### src/rtl/mm_stream_host_if.sv
// Streaming bus between the host driver (master) and the matrix-multiply engine (slave).
// Carries operand elements with row/matrix framing one way and result elements back.
interface mm_stream_host_if #(
   parameter int unsigned DW = 8,
   parameter int unsigned OW = 20
);
   logic [DW-1:0] in_data;
   logic          col_end;
   logic          row_end;
   logic          busy;
   logic          valid;
   logic [OW-1:0] out_data;
   logic          change_row;
   logic          is_legal;

   modport master (
      output in_data, col_end, row_end,
      input  busy, valid, out_data, change_row, is_legal
   );

   modport slave (
      input  in_data, col_end, row_end,
      output busy, valid, out_data, change_row, is_legal
   );
endinterface

### src/rtl/mm_stream_host.sv
// Host-side driver for the matrix-multiply engine: streams two stored operand matrices and
// collects the result matrix into a readback buffer. Optional idle timeout: MM_STREAM_HOST_TIMEOUT_EN.
module mm_stream_host #(
   parameter int unsigned DW      = 8,
   parameter int unsigned OW      = 20,
   parameter int unsigned TIMEOUT = 64
) (
   input  logic          clk,
   input  logic          rst,
   input  logic          cfg_we,
   input  logic          cfg_sel,
   input  logic [1:0]    cfg_row,
   input  logic [1:0]    cfg_col,
   input  logic [DW-1:0] cfg_data,
   input  logic [3:0]    dim1,
   input  logic [3:0]    dim2,
   input  logic          start,
   mm_stream_host_if.master bus,
   input  logic [3:0]    res_addr,
   output logic [OW-1:0] res_data,
   output logic [1:0]    res_rows,
   output logic [1:0]    res_cols,
   output logic          legal,
   output logic          done,
   output logic          active
`ifdef MM_STREAM_HOST_TIMEOUT_EN
   ,
   output logic          timeout
`endif
);

   localparam int unsigned DIM    = 4;
   localparam int unsigned DEPTH  = 16;
   localparam int unsigned CNT_W  = 3;

   typedef enum logic [2:0] {
      S_IDLE,
      S_WAIT,
      S_SEND1,
      S_SEND2,
      S_COLLECT,
      S_DONE
   } state_t;

   state_t state;

   logic [DW-1:0] mat1 [DIM][DIM];
   logic [DW-1:0] mat2 [DIM][DIM];
   logic [OW-1:0] res_buf [DEPTH];

   // Dimensions are held as (count - 1), latched when start is accepted.
   logic [1:0] rows1, cols1, rows2, cols2;
   logic [1:0] row, col;

   logic [DW-1:0] in_data_q;
   logic          col_end_q;
   logic          row_end_q;

   logic [3:0]       wr_ptr;
   logic [CNT_W-1:0] row_cnt;
   logic [CNT_W-1:0] col_cnt;
   logic             cols_fixed;
   logic             seen_valid;

`ifdef MM_STREAM_HOST_TIMEOUT_EN
   localparam int unsigned TMO_W = $clog2(TIMEOUT + 1);
   logic [TMO_W-1:0] tmo_cnt;
`endif

   if (TIMEOUT == 0) begin : g_bad_timeout
      $error("mm_stream_host: TIMEOUT must be nonzero");
   end

   assign bus.in_data = in_data_q;
   assign bus.col_end = col_end_q;
   assign bus.row_end = row_end_q;
   assign res_data    = res_buf[res_addr];

   // Walk of the matrix currently being streamed.
   logic [1:0]       cur_rows_c, cur_cols_c;
   logic             last_col_c, last_elem_c;
   logic [1:0]       row_nxt_c, col_nxt_c;
   logic [DW-1:0]    nxt_elem_c;
   logic             nxt_ce_c, nxt_re_c;
   logic [CNT_W-1:0] row_cnt_inc_c;
   logic             rows_done_c;
   logic [3:0]       wr_ptr_nxt_c;
   logic [1:0]       cols_sat_c;
   logic             buf_we_c;

   always_comb begin
      cur_rows_c    = (state == S_SEND2) ? rows2 : rows1;
      cur_cols_c    = (state == S_SEND2) ? cols2 : cols1;
      last_col_c    = (col == cur_cols_c);
      last_elem_c   = last_col_c && (row == cur_rows_c);
      col_nxt_c     = last_col_c ? 2'd0 : col + 2'd1;
      row_nxt_c     = last_col_c ? row + 2'd1 : row;
      nxt_elem_c    = (state == S_SEND2) ? mat2[row_nxt_c][col_nxt_c]
                                         : mat1[row_nxt_c][col_nxt_c];
      nxt_ce_c      = (col_nxt_c == cur_cols_c);
      nxt_re_c      = nxt_ce_c && (row_nxt_c == cur_rows_c);

      row_cnt_inc_c = row_cnt + CNT_W'(1);
      rows_done_c   = (row_cnt_inc_c == (CNT_W'(rows1) + CNT_W'(1)));
      cols_sat_c    = (col_cnt > CNT_W'(3)) ? 2'd3 : col_cnt[1:0];

      // A row change moves the write pointer to the start of the next 4-wide buffer row.
      if (bus.change_row)
         wr_ptr_nxt_c = (row_cnt_inc_c >= CNT_W'(DIM)) ? 4'd15 : {row_cnt_inc_c[1:0], 2'b00};
      else
         wr_ptr_nxt_c = (wr_ptr == 4'd15) ? 4'd15 : wr_ptr + 4'd1;

      buf_we_c = (state == S_COLLECT) && bus.valid && bus.is_legal;
   end

   // Operand storage, writable only while idle.
   always_ff @(posedge clk) begin
      if (cfg_we && (state == S_IDLE)) begin
         if (cfg_sel)
            mat2[cfg_row][cfg_col] <= cfg_data;
         else
            mat1[cfg_row][cfg_col] <= cfg_data;
      end
   end

   always_ff @(posedge clk) begin
      if (buf_we_c)
         res_buf[wr_ptr] <= bus.out_data;
   end

   always_ff @(posedge clk or posedge rst) begin
      if (rst) begin
         state      <= S_IDLE;
         rows1      <= '0;
         cols1      <= '0;
         rows2      <= '0;
         cols2      <= '0;
         row        <= '0;
         col        <= '0;
         in_data_q  <= '0;
         col_end_q  <= 1'b0;
         row_end_q  <= 1'b0;
         wr_ptr     <= '0;
         row_cnt    <= '0;
         col_cnt    <= '0;
         cols_fixed <= 1'b0;
         seen_valid <= 1'b0;
         res_rows   <= '0;
         res_cols   <= '0;
         legal      <= 1'b0;
         done       <= 1'b0;
         active     <= 1'b0;
`ifdef MM_STREAM_HOST_TIMEOUT_EN
         tmo_cnt    <= '0;
         timeout    <= 1'b0;
`endif
      end else begin
         case (state)
            S_IDLE: begin
               done <= 1'b0;
               if (start) begin
                  state      <= S_WAIT;
                  active     <= 1'b1;
                  rows1      <= dim1[3:2];
                  cols1      <= dim1[1:0];
                  rows2      <= dim2[3:2];
                  cols2      <= dim2[1:0];
                  wr_ptr     <= '0;
                  row_cnt    <= '0;
                  col_cnt    <= '0;
                  cols_fixed <= 1'b0;
                  seen_valid <= 1'b0;
                  res_rows   <= '0;
                  res_cols   <= '0;
                  legal      <= 1'b0;
`ifdef MM_STREAM_HOST_TIMEOUT_EN
                  timeout    <= 1'b0;
`endif
               end
            end

            S_WAIT: begin
               if (!bus.busy) begin
                  state     <= S_SEND1;
                  row       <= '0;
                  col       <= '0;
                  in_data_q <= mat1[0][0];
                  col_end_q <= (cols1 == 2'd0);
                  row_end_q <= (cols1 == 2'd0) && (rows1 == 2'd0);
               end
            end

            S_SEND1: begin
               row <= last_elem_c ? 2'd0 : row_nxt_c;
               col <= last_elem_c ? 2'd0 : col_nxt_c;
               if (last_elem_c) begin
                  state     <= S_SEND2;
                  in_data_q <= mat2[0][0];
                  col_end_q <= (cols2 == 2'd0);
                  row_end_q <= (cols2 == 2'd0) && (rows2 == 2'd0);
               end else begin
                  in_data_q <= nxt_elem_c;
                  col_end_q <= nxt_ce_c;
                  row_end_q <= nxt_re_c;
               end
            end

            S_SEND2: begin
               if (last_elem_c) begin
                  state     <= S_COLLECT;
                  col_end_q <= 1'b0;
                  row_end_q <= 1'b0;
`ifdef MM_STREAM_HOST_TIMEOUT_EN
                  tmo_cnt   <= '0;
`endif
               end else begin
                  row       <= row_nxt_c;
                  col       <= col_nxt_c;
                  in_data_q <= nxt_elem_c;
                  col_end_q <= nxt_ce_c;
                  row_end_q <= nxt_re_c;
               end
            end

            S_COLLECT: begin
               if (bus.valid) begin
`ifdef MM_STREAM_HOST_TIMEOUT_EN
                  tmo_cnt    <= '0;
`endif
                  seen_valid <= 1'b1;
                  if (!seen_valid)
                     legal <= bus.is_legal;
                  if (!bus.is_legal) begin
                     // Engine rejected the operand shapes: report an empty, illegal result.
                     legal    <= 1'b0;
                     res_rows <= '0;
                     res_cols <= '0;
                     done     <= 1'b1;
                     active   <= 1'b0;
                     state    <= S_DONE;
                  end else begin
                     wr_ptr <= wr_ptr_nxt_c;
                     if (bus.change_row) begin
                        row_cnt  <= row_cnt_inc_c;
                        res_rows <= row_cnt[1:0];
                        if (!cols_fixed) begin
                           res_cols   <= cols_sat_c;
                           cols_fixed <= 1'b1;
                        end
                        if (rows_done_c) begin
                           done   <= 1'b1;
                           active <= 1'b0;
                           state  <= S_DONE;
                        end
                     end else if (!cols_fixed && (col_cnt != CNT_W'(7))) begin
                        col_cnt <= col_cnt + CNT_W'(1);
                     end
                  end
               end else begin
`ifdef MM_STREAM_HOST_TIMEOUT_EN
                  if (tmo_cnt == TMO_W'(TIMEOUT - 1)) begin
                     legal   <= 1'b0;
                     timeout <= 1'b1;
                     done    <= 1'b1;
                     active  <= 1'b0;
                     state   <= S_DONE;
                  end else begin
                     tmo_cnt <= tmo_cnt + TMO_W'(1);
                  end
`endif
               end
            end

            S_DONE: begin
               done  <= 1'b0;
               state <= S_IDLE;
            end

            default: begin
               state  <= S_IDLE;
               done   <= 1'b0;
               active <= 1'b0;
            end
         endcase
      end
   end

endmodule

### src/flat_wrapper.sv
// flat-port wrapper written by rule: the top's interface ports become plain ports
module mm_stream_host_flat 
#(
   parameter int unsigned DW      = 8,
   parameter int unsigned OW      = 20,
   parameter int unsigned TIMEOUT = 64
)
  (clk, rst, cfg_we, cfg_sel, cfg_row, cfg_col, cfg_data, dim1, dim2, start, res_addr, res_data, res_rows, res_cols, legal, done, active, bus_in_data, bus_col_end, bus_row_end, bus_busy, bus_valid, bus_out_data, bus_change_row, bus_is_legal);
  mm_stream_host_if #(.DW(DW), .OW(OW)) bus_i ();
  input  logic clk;
  input  logic rst;
  input  logic cfg_we;
  input  logic cfg_sel;
  input  logic [1:0] cfg_row;
  input  logic [1:0] cfg_col;
  input  logic [DW-1:0] cfg_data;
  input  logic [3:0] dim1;
  input  logic [3:0] dim2;
  input  logic start;
  input  logic [3:0] res_addr;
  output logic [OW-1:0] res_data;
  output logic [1:0] res_rows;
  output logic [1:0] res_cols;
  output logic legal;
  output logic done;
  output logic active;
  output wire logic [$bits(bus_i.in_data)-1:0] bus_in_data;
  output wire logic [$bits(bus_i.col_end)-1:0] bus_col_end;
  output wire logic [$bits(bus_i.row_end)-1:0] bus_row_end;
  input wire logic [$bits(bus_i.busy)-1:0] bus_busy;
  input wire logic [$bits(bus_i.valid)-1:0] bus_valid;
  input wire logic [$bits(bus_i.out_data)-1:0] bus_out_data;
  input wire logic [$bits(bus_i.change_row)-1:0] bus_change_row;
  input wire logic [$bits(bus_i.is_legal)-1:0] bus_is_legal;
  assign bus_in_data = bus_i.in_data;
  assign bus_col_end = bus_i.col_end;
  assign bus_row_end = bus_i.row_end;
  assign bus_i.busy = bus_busy;
  assign bus_i.valid = bus_valid;
  assign bus_i.out_data = bus_out_data;
  assign bus_i.change_row = bus_change_row;
  assign bus_i.is_legal = bus_is_legal;
  mm_stream_host #(.DW(DW), .OW(OW), .TIMEOUT(TIMEOUT)) u_core (.clk(clk), .rst(rst), .cfg_we(cfg_we), .cfg_sel(cfg_sel), .cfg_row(cfg_row), .cfg_col(cfg_col), .cfg_data(cfg_data), .dim1(dim1), .dim2(dim2), .start(start), .bus(bus_i), .res_addr(res_addr), .res_data(res_data), .res_rows(res_rows), .res_cols(res_cols), .legal(legal), .done(done), .active(active));
endmodule
### config.mk
export PLATFORM = ihp-sg13g2
export DESIGN_NAME = mm_stream_host_flat
export DESIGN_NICKNAME = d
export VERILOG_FILES = /design/src/rtl/mm_stream_host_if.sv /design/src/rtl/mm_stream_host.sv /design/src/flat_wrapper.sv
export SDC_FILE = /design/constraint.sdc
export NUM_CORES = 1
export LEC_CHECK = 0
export ABC_AREA = 1
export BUFFER_PORTS_ARGS = -buffer_cell sg13g2_buf_1
export CORE_UTILIZATION = 60
export CTS_CLUSTER_DIAMETER = 120
export DETAILED_ROUTE_END_ITERATION = 12
export PLACE_DENSITY_LB_ADDON = 0.3
export SYNTH_ARGS = -nofsm -noshare
export SYNTH_HDL_FRONTEND = slang
export SYNTH_SLANG_ARGS = --single-unit
### constraint.sdc
create_clock -name clk -period 3.8 [get_ports clk]
set_input_delay 0.57 -clock clk [delete_from_list [all_inputs] [get_ports clk]]
set_output_delay 0.57 -clock clk [all_outputs]
set_load 0.01 [all_outputs]
-- After elaboration in Yosys (flattened, before gate mapping)
Memories as Yosys holds them, arrays and structs flattened.
Cells that the tools add are included.
- equal/unequal tests: 26
- order comparisons: 5
- mux-type cells: 99
- bitwise gates (word level): 4
- $add $sub $neg: 6
- reduce and logical (&&, ||, !) cells: 32
- operators by type and width (kind ; number):
    2-to-1 mux 8 bit ; 9
    2-to-1 mux 32 bit ; 2
    2-to-1 mux 3 bit ; 16
    2-to-1 mux 2 bit ; 18
    binary-select mux 8 bit (select 2 bit) ; 2
    2-to-1 mux 1 bit ; 29
    2-to-1 mux 4 bit ; 6
    one-hot mux 8 bit (3 select lines) ; 1
    demux 8 bit (select 2 bit) ; 1
    inequality test 2 bit, second input constant ; 8
    AND reduction 4 bit ; 4
    one-hot mux 3 bit (5 select lines) ; 1
    AND reduction 5 bit ; 3
    inequality test 3 bit, second input constant ; 4
    one-hot mux 2 bit (3 select lines) ; 2
    one-hot mux 3 bit (2 select lines) ; 2
    greater-or-equal comparator 3 bit, second input constant ; 3
    logical AND 1 bit ; 9
    one-hot mux 1 bit (3 select lines) ; 3
    == test 2 bit ; 4
    logical NOT 2 bit ; 4
    one-hot mux 1 bit (2 select lines) ; 4
    one-hot mux 2 bit (2 select lines) ; 2
    one-hot mux 4 bit (2 select lines) ; 1
    other kinds (25) ; 34
- input bits: 53
- memories: 3
- memory bits (writable): 576
- flip-flop bits (word level): 44
- word-level logic and storage cells: 195
- output and inout bits: 37
- memories (memory ; words ; width ; read ports ; clocked after memory_dff ; wr ports ; line ; source):
    u_core.res_buf ; 16 ; 20 ; 1 ; 0 ; 1 ; mm_stream_host.sv:49 ; logic [OW-1:0] res_buf [DEPTH];
    u_core.mat1 ; 4 ; 32 ; 2 ; 0 ; 1 ; mm_stream_host.sv:47 ; logic [DW-1:0] mat1 [DIM][DIM];
    u_core.mat2 ; 4 ; 32 ; 2 ; 0 ; 1 ; mm_stream_host.sv:48 ; logic [DW-1:0] mat2 [DIM][DIM];

-- Longest topological paths before layout
Gate-level depths: netlist (run 1).
- word-level depth: 11
- gate-level depth with buffers: 21
- depth with buffers taken out: 18

-- Worst setup path after synthesis (run 1)
Ideal clock, no wire load.
- path kind: input port to output port
- start point: in res_addr[2]
- end point: out res_data[4]
- slack: 1767 ps
- required time: 3230 ps
- buffers on the path: 4
- arrival time: 1463 ps
- stages on the path: 9
- cell sequence: buf_1 inv_1 buf_1 buf_1 buf_1 a21oi_1 o21ai_1 nand3_1 a22oi_1
- word-level cells in the longest chain between the ends: 1
- RTL lines (element ; line ; source):
    from (decl) ; flat_wrapper.sv:20 ; input logic [3:0] res_addr;
    memory (16 x 20 bit) ; -- ;
    to (decl) ; flat_wrapper.sv:21 ; output logic [OW-1:0] res_data;
No other way between the ends.

-- Final worst setup path (run 1)
- start point: reg u_core.state[2]
- end point: reg u_core.in_data_q[2], in the netlist u_core.bus.in_data[2]
- word-level cells in the longest chain between the ends: 11
- elaborated cells between the ends (all ways): 27
- classes of those cells: eq/ne: 7; mux: 14; bitwise: 1; reduce/logical: 3; memory: 2
- RTL lines (element ; line ; source):
    from (decl) ; mm_stream_host.sv:45 ; state_t state;
    from (signal assigned) ; mm_stream_host.sv:133 ; state <= S_IDLE;
    from (signal assigned) ; mm_stream_host.sv:162 ; state <= S_WAIT;
    from (signal assigned) ; mm_stream_host.sv:184 ; state <= S_SEND1;
    == test 3 x 2 -> 1 bit ; -- ;
    2-to-1 mux 2 bit ; mm_stream_host.sv:93 ; cur_cols_c = (state == S_SEND2) ? cols2 : cols1;
    == test 2 bit ; mm_stream_host.sv:94 ; last_col_c = (col == cur_cols_c);
    2-to-1 mux 2 bit (on tied branches) ; mm_stream_host.sv:97, mm_stream_host.sv:96 ;
    memory (4 x 32 bit), or another cell as far along ; -- ;
    binary-select mux 8 bit (select 2 bit) (on tied branches) ; mm_stream_host.sv:99, mm_stream_host.sv:98 ;
    2-to-1 mux 8 bit (on tied branches) (2 in series) ; mm_stream_host.sv:99, mm_stream_host.sv:98 ;
    2-to-1 mux 8 bit ; mm_stream_host.sv:98 ; nxt_elem_c = (state == S_SEND2) ? mat2[row_nxt_c][col_nxt_c]
    2-to-1 mux 8 bit (on tied branches) ; mm_stream_host.sv:209, mm_stream_host.sv:196 ;
    one-hot mux 8 bit (3 select lines) ; mm_stream_host.sv:158 ; case (state)
    to (signal assigned) ; mm_stream_host.sv:187 ; in_data_q <= mat1[0][0];
    to (signal assigned) ; mm_stream_host.sv:202 ; in_data_q <= nxt_elem_c;
    to (signal assigned) ; mm_stream_host.sv:219 ; in_data_q <= nxt_elem_c;
    to (decl) ; mm_stream_host.sv:55 ; logic [DW-1:0] in_data_q;
Several ways; a longest one is shown, not always the timed one. The select of a mux whose other input is x is not followed.
A chain may end at the register's enable or synchronous reset.

==> results.md, run 1 <==
- IO Port Bufs: 89
- Crit path kind: reg2reg
- CP Data Required Time: 4000 ps
- Syn_area_per_cell: 15.4 um2
- Area Growth Syn to Fin: 15.8%
- Library cells used by synthesis: 34
- PD cells: 326 mW/mm2
- Type of the worst min-delay path: reg2reg
- Clock buffer depth: 3
- H-tree levels: 4
- Synthesized area: 0.0557 mm2
- Violated checks: fanout limit
- Yosys warnings: 1
- Status: complete, but fails checks
- Clock Pin Slew Worst Setup and Hold Paths: 20 ps
- Worst rel slew slack: 72.2%
- Most frequent cells in the layout: nand2_1 (925), o21ai_1 (751), dfrbpq_1 (620), tiehi (576), buf_1 (503)
- Slew @ Worst Pin: 696 ps
- Initial antenna violation count: 0
- Final worst-path cycle share: 76.7%
- Critical path arrival: 3120 ps
- First drt pass iteration count: 5
- Final setup violation count: 0
- Critical Path Max Stage Delay: 340 ps
- Pleak: 2.08 uW
- Clock sinks: 620
- DIE WIDTH: 340 um
- Slowest CP cell: a21oi_1
- Vias in the first global route: 25600
- Final Skew: 13.4 ps
- RSZ-0062 raised after global routing: no
- Inserted Diodes: 0
- CTS Buf Count: 95
- Post-DP HPWL: 85.6 mm
- GRT Residual Overflow: 0
- GRT Overall Usage: 12.5%
- Core area: 0.0920 mm2
- WL final: 112 mm
- Largest net degree at the start of global routing: 17
- PnR Total Power: 21000 uW
- Share of cells above drive strength 1: 3.30%
- Worst Path Buf+Inv: 5
- Post-route ant nets: 0
- First-pass GRT wire length: 174 mm
- Pins over their fanout limit: 1
- Top cell by count, worst path: nand3_1
- Root Buffer: buf_16
- Max Freq: 0.343 GHz
- Maximum vdd drop: 0.00952 V
- Drt drc: 0
- Initial Util: 60.6%
- MaxCap Viol Count: 0
- Most common cell after layout, fill and taps aside: nand2_1
- Die area: 0.115 mm2
- Delay-heaviest family, CP: simple AND/OR/NAND/NOR gates
- Nets: 4513
- Worst skew pair latency: 340 ps
- Tapcells: 0
- DR vias: 26600
- Final Wtd Congestion: 0.497
- FF+latch count, synth: 620
- Min cycle time layout: 2910 ps
- Resize count post-CTS: 0
- Sequential share of the synthesized area: 54.5%
- Crit start category: flip-flop
- Initial DRC count: 1900
- Cells after synthesis: 3622
- Vias per cell: 5.97
- Final-report hold violation count: 0
- Max-slew violation count: 0
- Hold Buf Count CTS: 0
- CTS tree: built
- Die boundary height: 340 um
- Cells along the critical path: inv_16 > nand2_1 > nor2_2 > nand2_2 > nand3_1 > nand2_2 > a21oi_1 > buf_1 > buf_1 > buf_1 > buf_1 > nand2_1 > nand3_1 > nand3_1 > nand3_1 > nand3_1 > and2_1 > a21oi_1
- CP Capture Type: flip-flop
- Total Negative Setup Slacks: 0 ps
- Max FO, Critical Path: 8
- WHS: 284 ps
- Core Util, Final: 70.1%
- I/O pins: 90
- Layout fillers: 4301
- Wire per inst: 25.2 um
- Row cnt: 80
- Setup bufs post-CTS: 0
## report_power, final
part | total (uW) | internal (uW) | switching (uW)
sequential | 11300 | 10800 | 525
clock | 5620 | 3710 | 1910
combinational | 4130 | 1410 | 2720
total | 21000 | 15900 | 5150
## final cells by class
cell class,instances,area (um2),area share (%)
Multi-Input combinational cell,2473,20800,32.3
Tie cell,576,4180,6.48
Clock buffer,97,4400,6.82
Inverter,188,1070,1.65
Sequential cell,620,30400,47.1
Timing Repair Buffer,506,3680,5.70
Clock inverter,1,10.9,0.0169
## path summary, 6_finish.rpt
path	slack, ps	cells after the start	endpoint	start
max in group asynchronous	2510	5	u_core.bus.in_data[7]$_DFFE_PP0P_	rst
worst min register to register	280	2	u_core.mat2[0][13]$_DFFE_PP_	u_core.mat2[0][13]$_DFFE_PP_
worst max register to register	890	18	u_core.bus.in_data[2]$_DFFE_PP0P_	u_core.state[2]$_DFFE_PP0P_
worst max-delay path	890	18	u_core.bus.in_data[2]$_DFFE_PP0P_	u_core.state[2]$_DFFE_PP0P_
worst min-delay path	280	2	u_core.mat2[0][13]$_DFFE_PP_	u_core.mat2[0][13]$_DFFE_PP_
min in group asynchronous	520	2	u_core.res_rows[1]$_DFFE_PP0P_	rst
## logic make-up after synthesis
kind of cell	Yosys count	synth area share (%)
AO/OA/AOI/OAI	929	15.2
XOR/XNOR	9	0.234
buffers and inverters	528	8.09
flip-flops	620	54.5
multiplexers	3	0.0977
other	1	0.0130
AND/OR/NAND/NOR	1532	21.8
## per-layer routing
metal,global-route usage (%),wire length [um]
Metal2,32.2,58300
Metal3,18.6,46700
Metal4,0.673,7410
Metal5,0,47
## Yosys cell counts, drive strengths merged
cell type,n,area share (%)
and2,22,0.36
nand4,5,0.098
nor4,1,0.020
nor2,90,1.2
nand3,339,5.5
nand2b,103,1.7
nand3b,1,0.023
nor3,13,0.24
a22oi,18,0.35
a21oi,158,2.6
tiehi,1,0.013
and3,1,0.023
dfrbpq,620,54
o21ai,751,12
buf,340,6.2
xnor2,8,0.21
mux2,3,0.098
xor2,1,0.026
a21o,2,0.046
nor2b,8,0.13
nand2,949,13
inv,188,1.9
## flip-flops by register name, indices dropped and copies added (netlist names), 3 cells and up
name and count:
u_core.bus.in_data 8, u_core.col_cnt 3, u_core.mat1 128, u_core.mat2 128, u_core.res_buf 320, u_core.row_cnt 3, u_core.state 3, u_core.wr_ptr 4
## tightest hold or removal path, cell delays in order, from the launching register on
cell and delay (ps):
dfrbpq_1 170, nand2_1 40, o21ai_1 40
## stage by stage
step	setup WS, ps	cell area, um2	std cells
finish	885	64600	4461
detailed placement	924	60100	4363
global route	667	64600	4461
floorplan	1770	59900	4197
CTS	880	64600	4461
global placement	942	60100	4363
Power figures use the tool's default switching activity.
==> run 2: changes to the inputs <==
Settings changed: ABC_AREA 1 to 0.
Clock period 3.8 ns to 3 ns, I/O delays scaled along.
==> run 2 against run 1 <==
Compared with the run above: the run still ends with fanout limit unresolved; via count down 32%; sequential power rose by 15%; sequential share of layout area up 1.9 points; count of clock-buffer cells in the layout unchanged; die area is 2.9% lower; design area decreased by 3.8%; sequential cell count stayed put.
==> results.md, run 2 <==
- Layout fillers: 3497 (was 4301)
- First drt pass iteration count: 5 (unchanged)
- Initial antenna violation count: 1 (was 0)
- Largest net degree at the start of global routing: 17 (unchanged)
- DR vias: 18100 (was 26600)
- Total Negative Setup Slacks: 0 ps (unchanged)
- Nets: 2834 (was 4513)
- Cells along the critical path: nand3b_1 > mux2_1 > a221oi_1 > buf_8 > buf_1 > buf_1 > mux4_1 > mux2_1 > a221oi_1 > a22oi_1 (was inv_16 > nand2_1 > nor2_2 > nand2_2 > nand3_1 > nand2_2 > a21oi_1 > buf_1 > buf_1 > buf_1 > buf_1 > nand2_1 > nand3_1 > nand3_1 > nand3_1 > nand3_1 > and2_1 > a21oi_1)
- Largest register FFs: 320 (unchanged)
- Final setup violation count: 0 (unchanged)
- Crit path kind: reg2reg (unchanged)
- Area Growth Syn to Fin: 15.1% (was 15.8%)
- Type of the worst min-delay path: reg2reg (unchanged)
- FF-to-FF path depth: 10 (was 18)
- Pins over their fanout limit: 1 (unchanged)
- Final Wtd Congestion: 0.500 (was 0.497)
- Clock Pin Slew Worst Setup and Hold Paths: 20 ps (about the same)
- Initial DRC count: 1076 (was 1900)
- Grt Metal4 use: 0.558% (was 0.673%)
- Status: complete, but fails checks (unchanged)
- Die area: 0.112 mm2 (was 0.115 mm2)
- Final worst-path cycle share: 84.3% (was 76.7%)
- Post-route ant nets: 0 (unchanged)
- MaxCap Viol Count: 0 (unchanged)
- FF+latch count, synth: 620 (unchanged)
- Top reg by flops: u_core.res_buf (unchanged)
- Slowest CP cell: nand3b_1 (was a21oi_1)
- Gr busiest metal: Metal2 (unchanged)
- Inst Count DP: 2684 (was 4363)
- Worst R2R End: u_core.bus.in_data[0]$_DFFE_PP0P_ (was u_core.bus.in_data[2]$_DFFE_PP0P_)
- Post-synth top cells: dfrbpq_1 (620), mux2_1 (614), mux4_1 (151) (was nand2_1 (925), o21ai_1 (751), dfrbpq_1 (620))
- Drt drc: 0 (unchanged)
- Area contributors post-synth: dfrbpq_1 (56%), mux2_1 (21%), mux4_1 (11%), buf_1 (1.9%), buf_8 (1.4%) (was dfrbpq_1 (54%), o21ai_1 (12%), nand2_1 (12%), nand3_1 (5.5%), a21oi_1 (2.5%))
- Yosys top cell area share: 56.3% (was 54.5%)
- CTS Buf Count: 95 (unchanged)
- Cell count of the worst hold path: 2 (unchanged)
- Resize count post-CTS: 0 (unchanged)
- GRT Residual Overflow: 0 (unchanged)
- Slew @ Worst Pin: 678 ps (was 696 ps)
- GRT Overall Usage: 11.4% (was 12.5%)
- Clock buffer depth: 3 (unchanged)
- Share of cells above drive strength 1: 5.25% (was 3.30%)
- PD cells: 419 mW/mm2 (was 326 mW/mm2)
- Min cycle time layout: 2530 ps (was 2910 ps)
- Die boundary height: 335 um (was 340 um)
- Library cells used by synthesis: 38 (was 34)
- Vias in the first global route: 19200 (was 25600)
- Hold Buf Count CTS: 0 (unchanged)
- Worst skew pair latency: 350 ps (was 340 ps)
- Register area: 0.0304 mm2 (unchanged)
- Syn_area_per_cell: 26.3 um2 (was 15.4 um2)
- Violated checks: fanout limit (unchanged)
- CP Data Required Time: 3190 ps (was 4000 ps)
- Yosys warnings: 1 (unchanged)
- CP Capture Type: flip-flop (unchanged)
- Hold Path Origin: u_core.legal$_DFFE_PP0P_ (was u_core.mat2[0][13]$_DFFE_PP_)
- GR Util Metal2: 29.5% (was 32.2%)
- FF-to-FF setup slack: 470 ps (was 890 ps)
- IO Port Bufs: 89 (unchanged)
- RR Startpoint: u_core.state[1]$_DFFE_PP0P_ (was u_core.state[2]$_DFFE_PP0P_)
- WL final: 98.6 mm (was 112 mm)
- Hold endpoint: u_core.legal$_DFFE_PP0P_ (was u_core.mat2[0][13]$_DFFE_PP_)
- Max Freq: 0.395 GHz (was 0.343 GHz)
- Crit start category: flip-flop (unchanged)
- Most frequent cells in the layout: dfrbpq_1 (620), mux2_1 (614), tiehi (576), buf_1 (281), mux4_1 (151) (was nand2_1 (925), o21ai_1 (751), dfrbpq_1 (620), tiehi (576), buf_1 (503))
- RSZ-0062 raised after global routing: no (unchanged)
- Worst rel slew slack: 72.9% (was 72.2%)
- Cells after synthesis: 2054 (was 3622)
- Max-slew violation count: 0 (unchanged)
- Vias per cell: 6.52 (was 5.97)
- Post-synth top area cell: dfrbpq_1 (unchanged)
- Core area: 0.0883 mm2 (was 0.0920 mm2)
- Main synth FF type: dfrbpq_1 (unchanged)
- CTS tree: built (unchanged)
- DIE WIDTH: 335 um (was 340 um)
- Most common cell in the netlist: dfrbpq_1 (was nand2_1)
- Biggest regs: u_core.res_buf x320, u_core.mat1 x128, u_core.mat2 x128 (unchanged)
- Final Skew: 21.5 ps (was 13.4 ps)
- Most common cell after layout, fill and taps aside: dfrbpq_1 (was nand2_1)
- Final-report hold violation count: 0 (unchanged)
- Root Buffer: buf_16 (unchanged)
- Initial Util: 61.1% (was 60.6%)
- H-tree levels: 4 (unchanged)
- Metal3 Use GR: 16.8% (was 18.6%)
- Tapcells: 0 (unchanged)
- Max FO, Critical Path: 8 (unchanged)
- First-pass GRT wire length: 148 mm (was 174 mm)
- Clock sinks: 620 (unchanged)
- Sequential share of the synthesized area: 56.3% (was 54.5%)
- Setup bufs post-CTS: 0 (unchanged)
- Maximum vdd drop: 0.00776 V (was 0.00952 V)
- Synthesized area: 0.0539 mm2 (was 0.0557 mm2)
- Post-DP HPWL: 73.9 mm (was 85.6 mm)
- I/O pins: 90 (unchanged)
- Wire per inst: 35.4 um (was 25.2 um)
- Multi-input gate area: 0.0206 mm2 (was 0.0208 mm2)
- Critical Path Max Stage Delay: 340 ps (about the same)
- Critical path arrival: 2720 ps (was 3120 ps)
- Pleak: 2.09 uW (was 2.08 uW)
- Non-filler cells, final: 2782 (was 4461)
- Row cnt: 78 (was 80)
- Inserted Diodes: 0 (unchanged)
[run 2: kinds of logic after synthesis]
family	share of synthesized area [%]
mux	31.4
flops	56.3
buf+inv	5.51
simple gates	4.38
compound gates	2.14
xor+xnor	0.296
other cells	0.0135
[run 2: routing by layer]
layer | wire length (um) | part of all wire (%)
Metal5 | 44 | 0.045
Metal4 | 3730 | 3.8
Metal3 | 40400 | 41
Metal2 | 54400 | 55
[run 2: cell type report]
type,count,area share [%]
Sequential cell,620,48.9
Multi-Input combinational cell,1145,33.2
Clock buffer,97,7.09
Tie cell,576,6.73
Timing Repair Buffer,305,3.76
Inverter,38,0.339
Clock inverter,1,0.0175
[run 2: worst max-delay path by stage]
stage | start | to | slack [ps] | cells after the start
after detailed placement | u_core.state[1]$_DFFE_PP0P_ | u_core.bus.in_data[0]$_DFFE_PP0P_ | 560 | 10
final | u_core.state[1]$_DFFE_PP0P_ | u_core.bus.in_data[0]$_DFFE_PP0P_ | 470 | 10
after global routing | u_core.state[1]$_DFFE_PP0P_ | u_core.bus.in_data[0]$_DFFE_PP0P_ | 360 | 10
after global placement | u_core.state[1]$_DFFE_PP0P_ | u_core.bus.in_data[0]$_DFFE_PP0P_ | 630 | 10
after floorplan | res_addr[2] | res_data[0] | 1120 | 4
after CTS | u_core.state[1]$_DFFE_PP0P_ | u_core.bus.in_data[0]$_DFFE_PP0P_ | 540 | 10
[run 2: power by group]
| part | internal (uW) | switching [uW] | total [uW] |
|---|---|---|---|
| sequential | 12500 | 446 | 13000 |
| clock | 4700 | 2420 | 7120 |
| combinational | 3360 | 2560 | 5930 |
| total | 20600 | 5430 | 26000 |
[run 2: worst max-delay path: cells and delay by family (launching register included)]
family          cells  cell delay, ps
mux                 3             660
simple gates        1             340
compound gates      3             600
flops               1             210
buf+inv             3             580
[run 2: stage by stage]
stage	util [%]	power (uW)	setup WS, ps	area, um2	hold slack (ps)
finish	70.3	26000	471	62100	282
floorplan	-	18300	1120	58100	272
global route	70.3	26700	357	62100	217
detailed placement	65.3	18900	563	57700	277
global placement	65.3	18800	634	57700	270
CTS	70.3	26000	535	62100	245
==> run 3: changes to the inputs <==
Clock period 3 ns to 2.4 ns, I/O delays scaled along.
==> run 3 against run 2 <==
Compared with the run above: the run still ends with fanout limit unresolved; global-route usage increased by 0.36 points; design area grew 0.73%; sequential power increased by 25%; sequential share of layout area decreased by 0.35 points; worst hold slack worse by 53 ps; power is 26% higher; non-clock buffer count increased by 48; largest cell class unchanged.
==> results.md, run 3 (same netlist as run 2, synthesis figures left out) <==
- Post-DP HPWL: 76.0 mm (was 73.9 mm)
- Comb power frac: 22.9% (was 22.8%)
- CTS Buf Count: 95 (unchanged)
- Inserted Diodes: 0 (unchanged)
- Most common cell after layout, fill and taps aside: dfrbpq_1 (unchanged)
- Worst Path Buf+Inv: 5 (was 3)
- Total Negative Setup Slacks: 0 ps (unchanged)
- Final setup violation count: 0 (unchanged)
- Delay-heaviest family, CP: compound AO/OA/AOI/OAI gates (was multiplexers)
- Clock sinks: 620 (unchanged)
- Maximum vdd drop: 0.0104 V (was 0.00776 V)
- Clock Pin Slew Worst Setup and Hold Paths: 20 ps (about the same)
- Min cycle time layout: 2220 ps (was 2530 ps)
- CP Data Required Time: 2600 ps (was 3190 ps)
- Initial DRC count: 1085 (was 1076)
- Final-report hold violation count: 0 (unchanged)
- Root Buffer: buf_16 (unchanged)
- Max FO, Critical Path: 8 (unchanged)
- Pleak: 2.05 uW (was 2.09 uW)
- Initial Util: 61.1% (unchanged)
- DR vias: 18300 (was 18100)
- Type of the worst min-delay path: in2reg (was reg2reg)
- IO Port Bufs: 89 (unchanged)
- Largest net degree at the start of global routing: 17 (unchanged)
- Status: complete, but fails checks (unchanged)
- Initial antenna violation count: 0 (was 1)
- Max-slew violation count: 0 (unchanged)
- Sw power: 6780 uW (was 5430 uW)
- Largest register FFs: 320 (unchanged)
- Area Growth Syn to Fin: 16.0% (was 15.1%)
- Clock share of power: 27.2% (was 27.4%)
- RR Startpoint: u_core.state[2]$_DFFE_PP0P_ (was u_core.state[1]$_DFFE_PP0P_)
- Top reg by flops: u_core.res_buf (unchanged)
- Row cnt: 78 (unchanged)
- FF-to-FF setup slack: 180 ps (was 470 ps)
- Clock buffer depth: 3 (unchanged)
- Die area: 0.112 mm2 (unchanged)
- Worst Setup EP: u_core.bus.in_data[1]$_DFFE_PP0P_ (was u_core.bus.in_data[0]$_DFFE_PP0P_)
- H-tree levels: 4 (unchanged)
- Final worst-path cycle share: 92.4% (was 84.3%)
- Share of cells above drive strength 1: 6.01% (was 5.25%)
- Final Skew: 6.00 ps (was 21.5 ps)
- Worst R2R End: u_core.bus.in_data[1]$_DFFE_PP0P_ (was u_core.bus.in_data[0]$_DFFE_PP0P_)
- FF-to-FF path depth: 13 (was 10)
- Vias per cell: 6.47 (was 6.52)
- Slowest CP cell: dfrbpq_1 (was nand3b_1)
- Core area: 0.0883 mm2 (unchanged)
- Crit start category: flip-flop (unchanged)
- Violated checks: fanout limit (unchanged)
- RSZ-0062 raised after global routing: no (unchanged)
- Pins over their fanout limit: 1 (unchanged)
- Top cell by count, worst path: buf_8
- Worst skew pair latency: 330 ps (was 350 ps)
- Nets: 2882 (was 2834)
- CTS tree: built (unchanged)
- MaxCap Viol Count: 0 (unchanged)
- GRT Residual Overflow: 0 (unchanged)
- Post-route ant nets: 0 (unchanged)
- CP Capture Type: flip-flop (unchanged)
- Critical Path Max Stage Delay: 220 ps (was 340 ps)
- Cells along the critical path: nand3b_1 > buf_4 > mux2_1 > a221oi_1 > buf_8 > buf_8 > buf_8 > buf_1 > mux2_1 > a22oi_1 > nand4_1 > a221oi_1 > a22oi_1 (was nand3b_1 > mux2_1 > a221oi_1 > buf_8 > buf_1 > buf_1 > mux4_1 > mux2_1 > a221oi_1 > a22oi_1)
- Slew @ Worst Pin: 585 ps (was 678 ps)
- Die boundary height: 335 um (unchanged)
- Biggest regs: u_core.res_buf x320, u_core.mat1 x128, u_core.mat2 x128 (unchanged)
- Max Freq: 0.451 GHz (was 0.395 GHz)
- Crit path kind: reg2reg (unchanged)
- WL final: 101 mm (was 98.6 mm)
- DIE WIDTH: 335 um (unchanged)
- Critical path arrival: 2410 ps (was 2720 ps)
- Drt drc: 0 (unchanged)
- I/O pins: 90 (unchanged)
- Cell area after layout: 0.0626 mm2 (was 0.0621 mm2)
- Sequential share of power: 49.9% (about the same)
- Tapcells: 0 (unchanged)
- Crit. Startpoint: u_core.state[2]$_DFFE_PP0P_ (was u_core.state[1]$_DFFE_PP0P_)
- Vias in the first global route: 19500 (was 19200)
- Final Wtd Congestion: 0.517 (was 0.500)
- Sw Ratio: 20.8% (was 20.9%)
- Most frequent cells in the layout: dfrbpq_1 (620), mux2_1 (614), tiehi (576), buf_1 (305), mux4_1 (151) (was dfrbpq_1 (620), mux2_1 (614), tiehi (576), buf_1 (281), mux4_1 (151))
- Worst rel slew slack: 76.7% (was 72.9%)
- First-pass GRT wire length: 152 mm (was 148 mm)
- Stages on the worst setup path: 13 (was 10)
- First drt pass iteration count: 5 (unchanged)
- Pint: 25900 uW (was 20600 uW)
- DP Area: 0.0581 mm2 (was 0.0577 mm2)
- PD cells: 522 mW/mm2 (was 419 mW/mm2)
- Wire per inst: 35.7 um (was 35.4 um)
- GRT Overall Usage: 11.8% (was 11.4%)
==> run 3: how the worst min path moves through the flow <==
stage	startpoint	endpoint	depth (start not counted)
floorplan	u_core.cols_fixed$_DFFE_PP0P_	u_core.cols_fixed$_DFFE_PP0P_	2
global placement	u_core.res_rows[1]$_DFFE_PP0P_	u_core.res_rows[1]$_DFFE_PP0P_	2
detailed placement	u_core.res_rows[0]$_DFFE_PP0P_	u_core.res_rows[0]$_DFFE_PP0P_	2
CTS	bus_out_data[7]	u_core.res_buf[15][7]$_DFFE_PP_	2
global route	bus_out_data[7]	u_core.res_buf[15][7]$_DFFE_PP_	2
finish	bus_out_data[7]	u_core.res_buf[15][7]$_DFFE_PP_	2
==> run 3: power by group through the flow <==
stage	Combinational [uW]	Clock, uW	Sequential (uW)
CTS	7360	8910	16300
global route	7870	9280	16400
global placement	7150	0	16400
detailed placement	7310	0	16400
finish	7480	8880	16300
floorplan	6900	0	16000
==> run 3: final cells by class <==
cell class	instances	area, um2
Tie cell	576	4180
Timing Repair Buffer	353	2790
Clock buffer	97	4400
Fill cell	3541	25800
Clock inverter	1	10.9
Sequential cell	620	30400
Inverter	38	210
Multi-Input combinational cell	1145	20600
==> run 3: what timing repair did <==
item | in CTS | in global routing
hold endpoints to repair | 0 | 0
gates resized for setup | 0 | 0
setup endpoints to repair | 0 | 3
hold buffers | 0 | 0
setup buffers | 0 | 4
==> run 3: per-stage QoR <==
| step | power, uW | hold WS [ps] | std cells | util [%] | setup WS, ps |
|---|---|---|---|---|---|
| 2_1_floorplan | 22900 | 272 | 2629 | - | 684 |
| 3_3_place_gp | 23500 | 275 | 2728 | 65.8 | 106 |
| 3_5_place_dp | 23700 | 285 | 2728 | 65.8 | 39.9 |
| 4_1_cts | 32600 | 175 | 2826 | 70.8 | 17.6 |
| 5_1_grt | 33500 | 162 | 2830 | 70.8 | 34.6 |
| 6_report | 32700 | 229 | 2830 | 70.8 | 183 |
==> run 3: worst register-to-register path, stage by stage (launching register included) <==
cell	delay (ps)
dfrbpq_1	220
nand3b_1	100
buf_4	110
mux2_1	180
a221oi_1	220
buf_8	150
buf_8	90
buf_8	80
buf_1	120
mux2_1	190
a22oi_1	140
nand4_1	180
a221oi_1	200
a22oi_1	90
==> run 3: per-layer routing <==
layer	GRT usage [%]	wire length (um)	up-vias
Metal5	0	66	-
Metal1	-	-	9076
Metal2	30.2	55400	8721
Metal3	17.4	41400	510
Metal4	0.905	4180	8
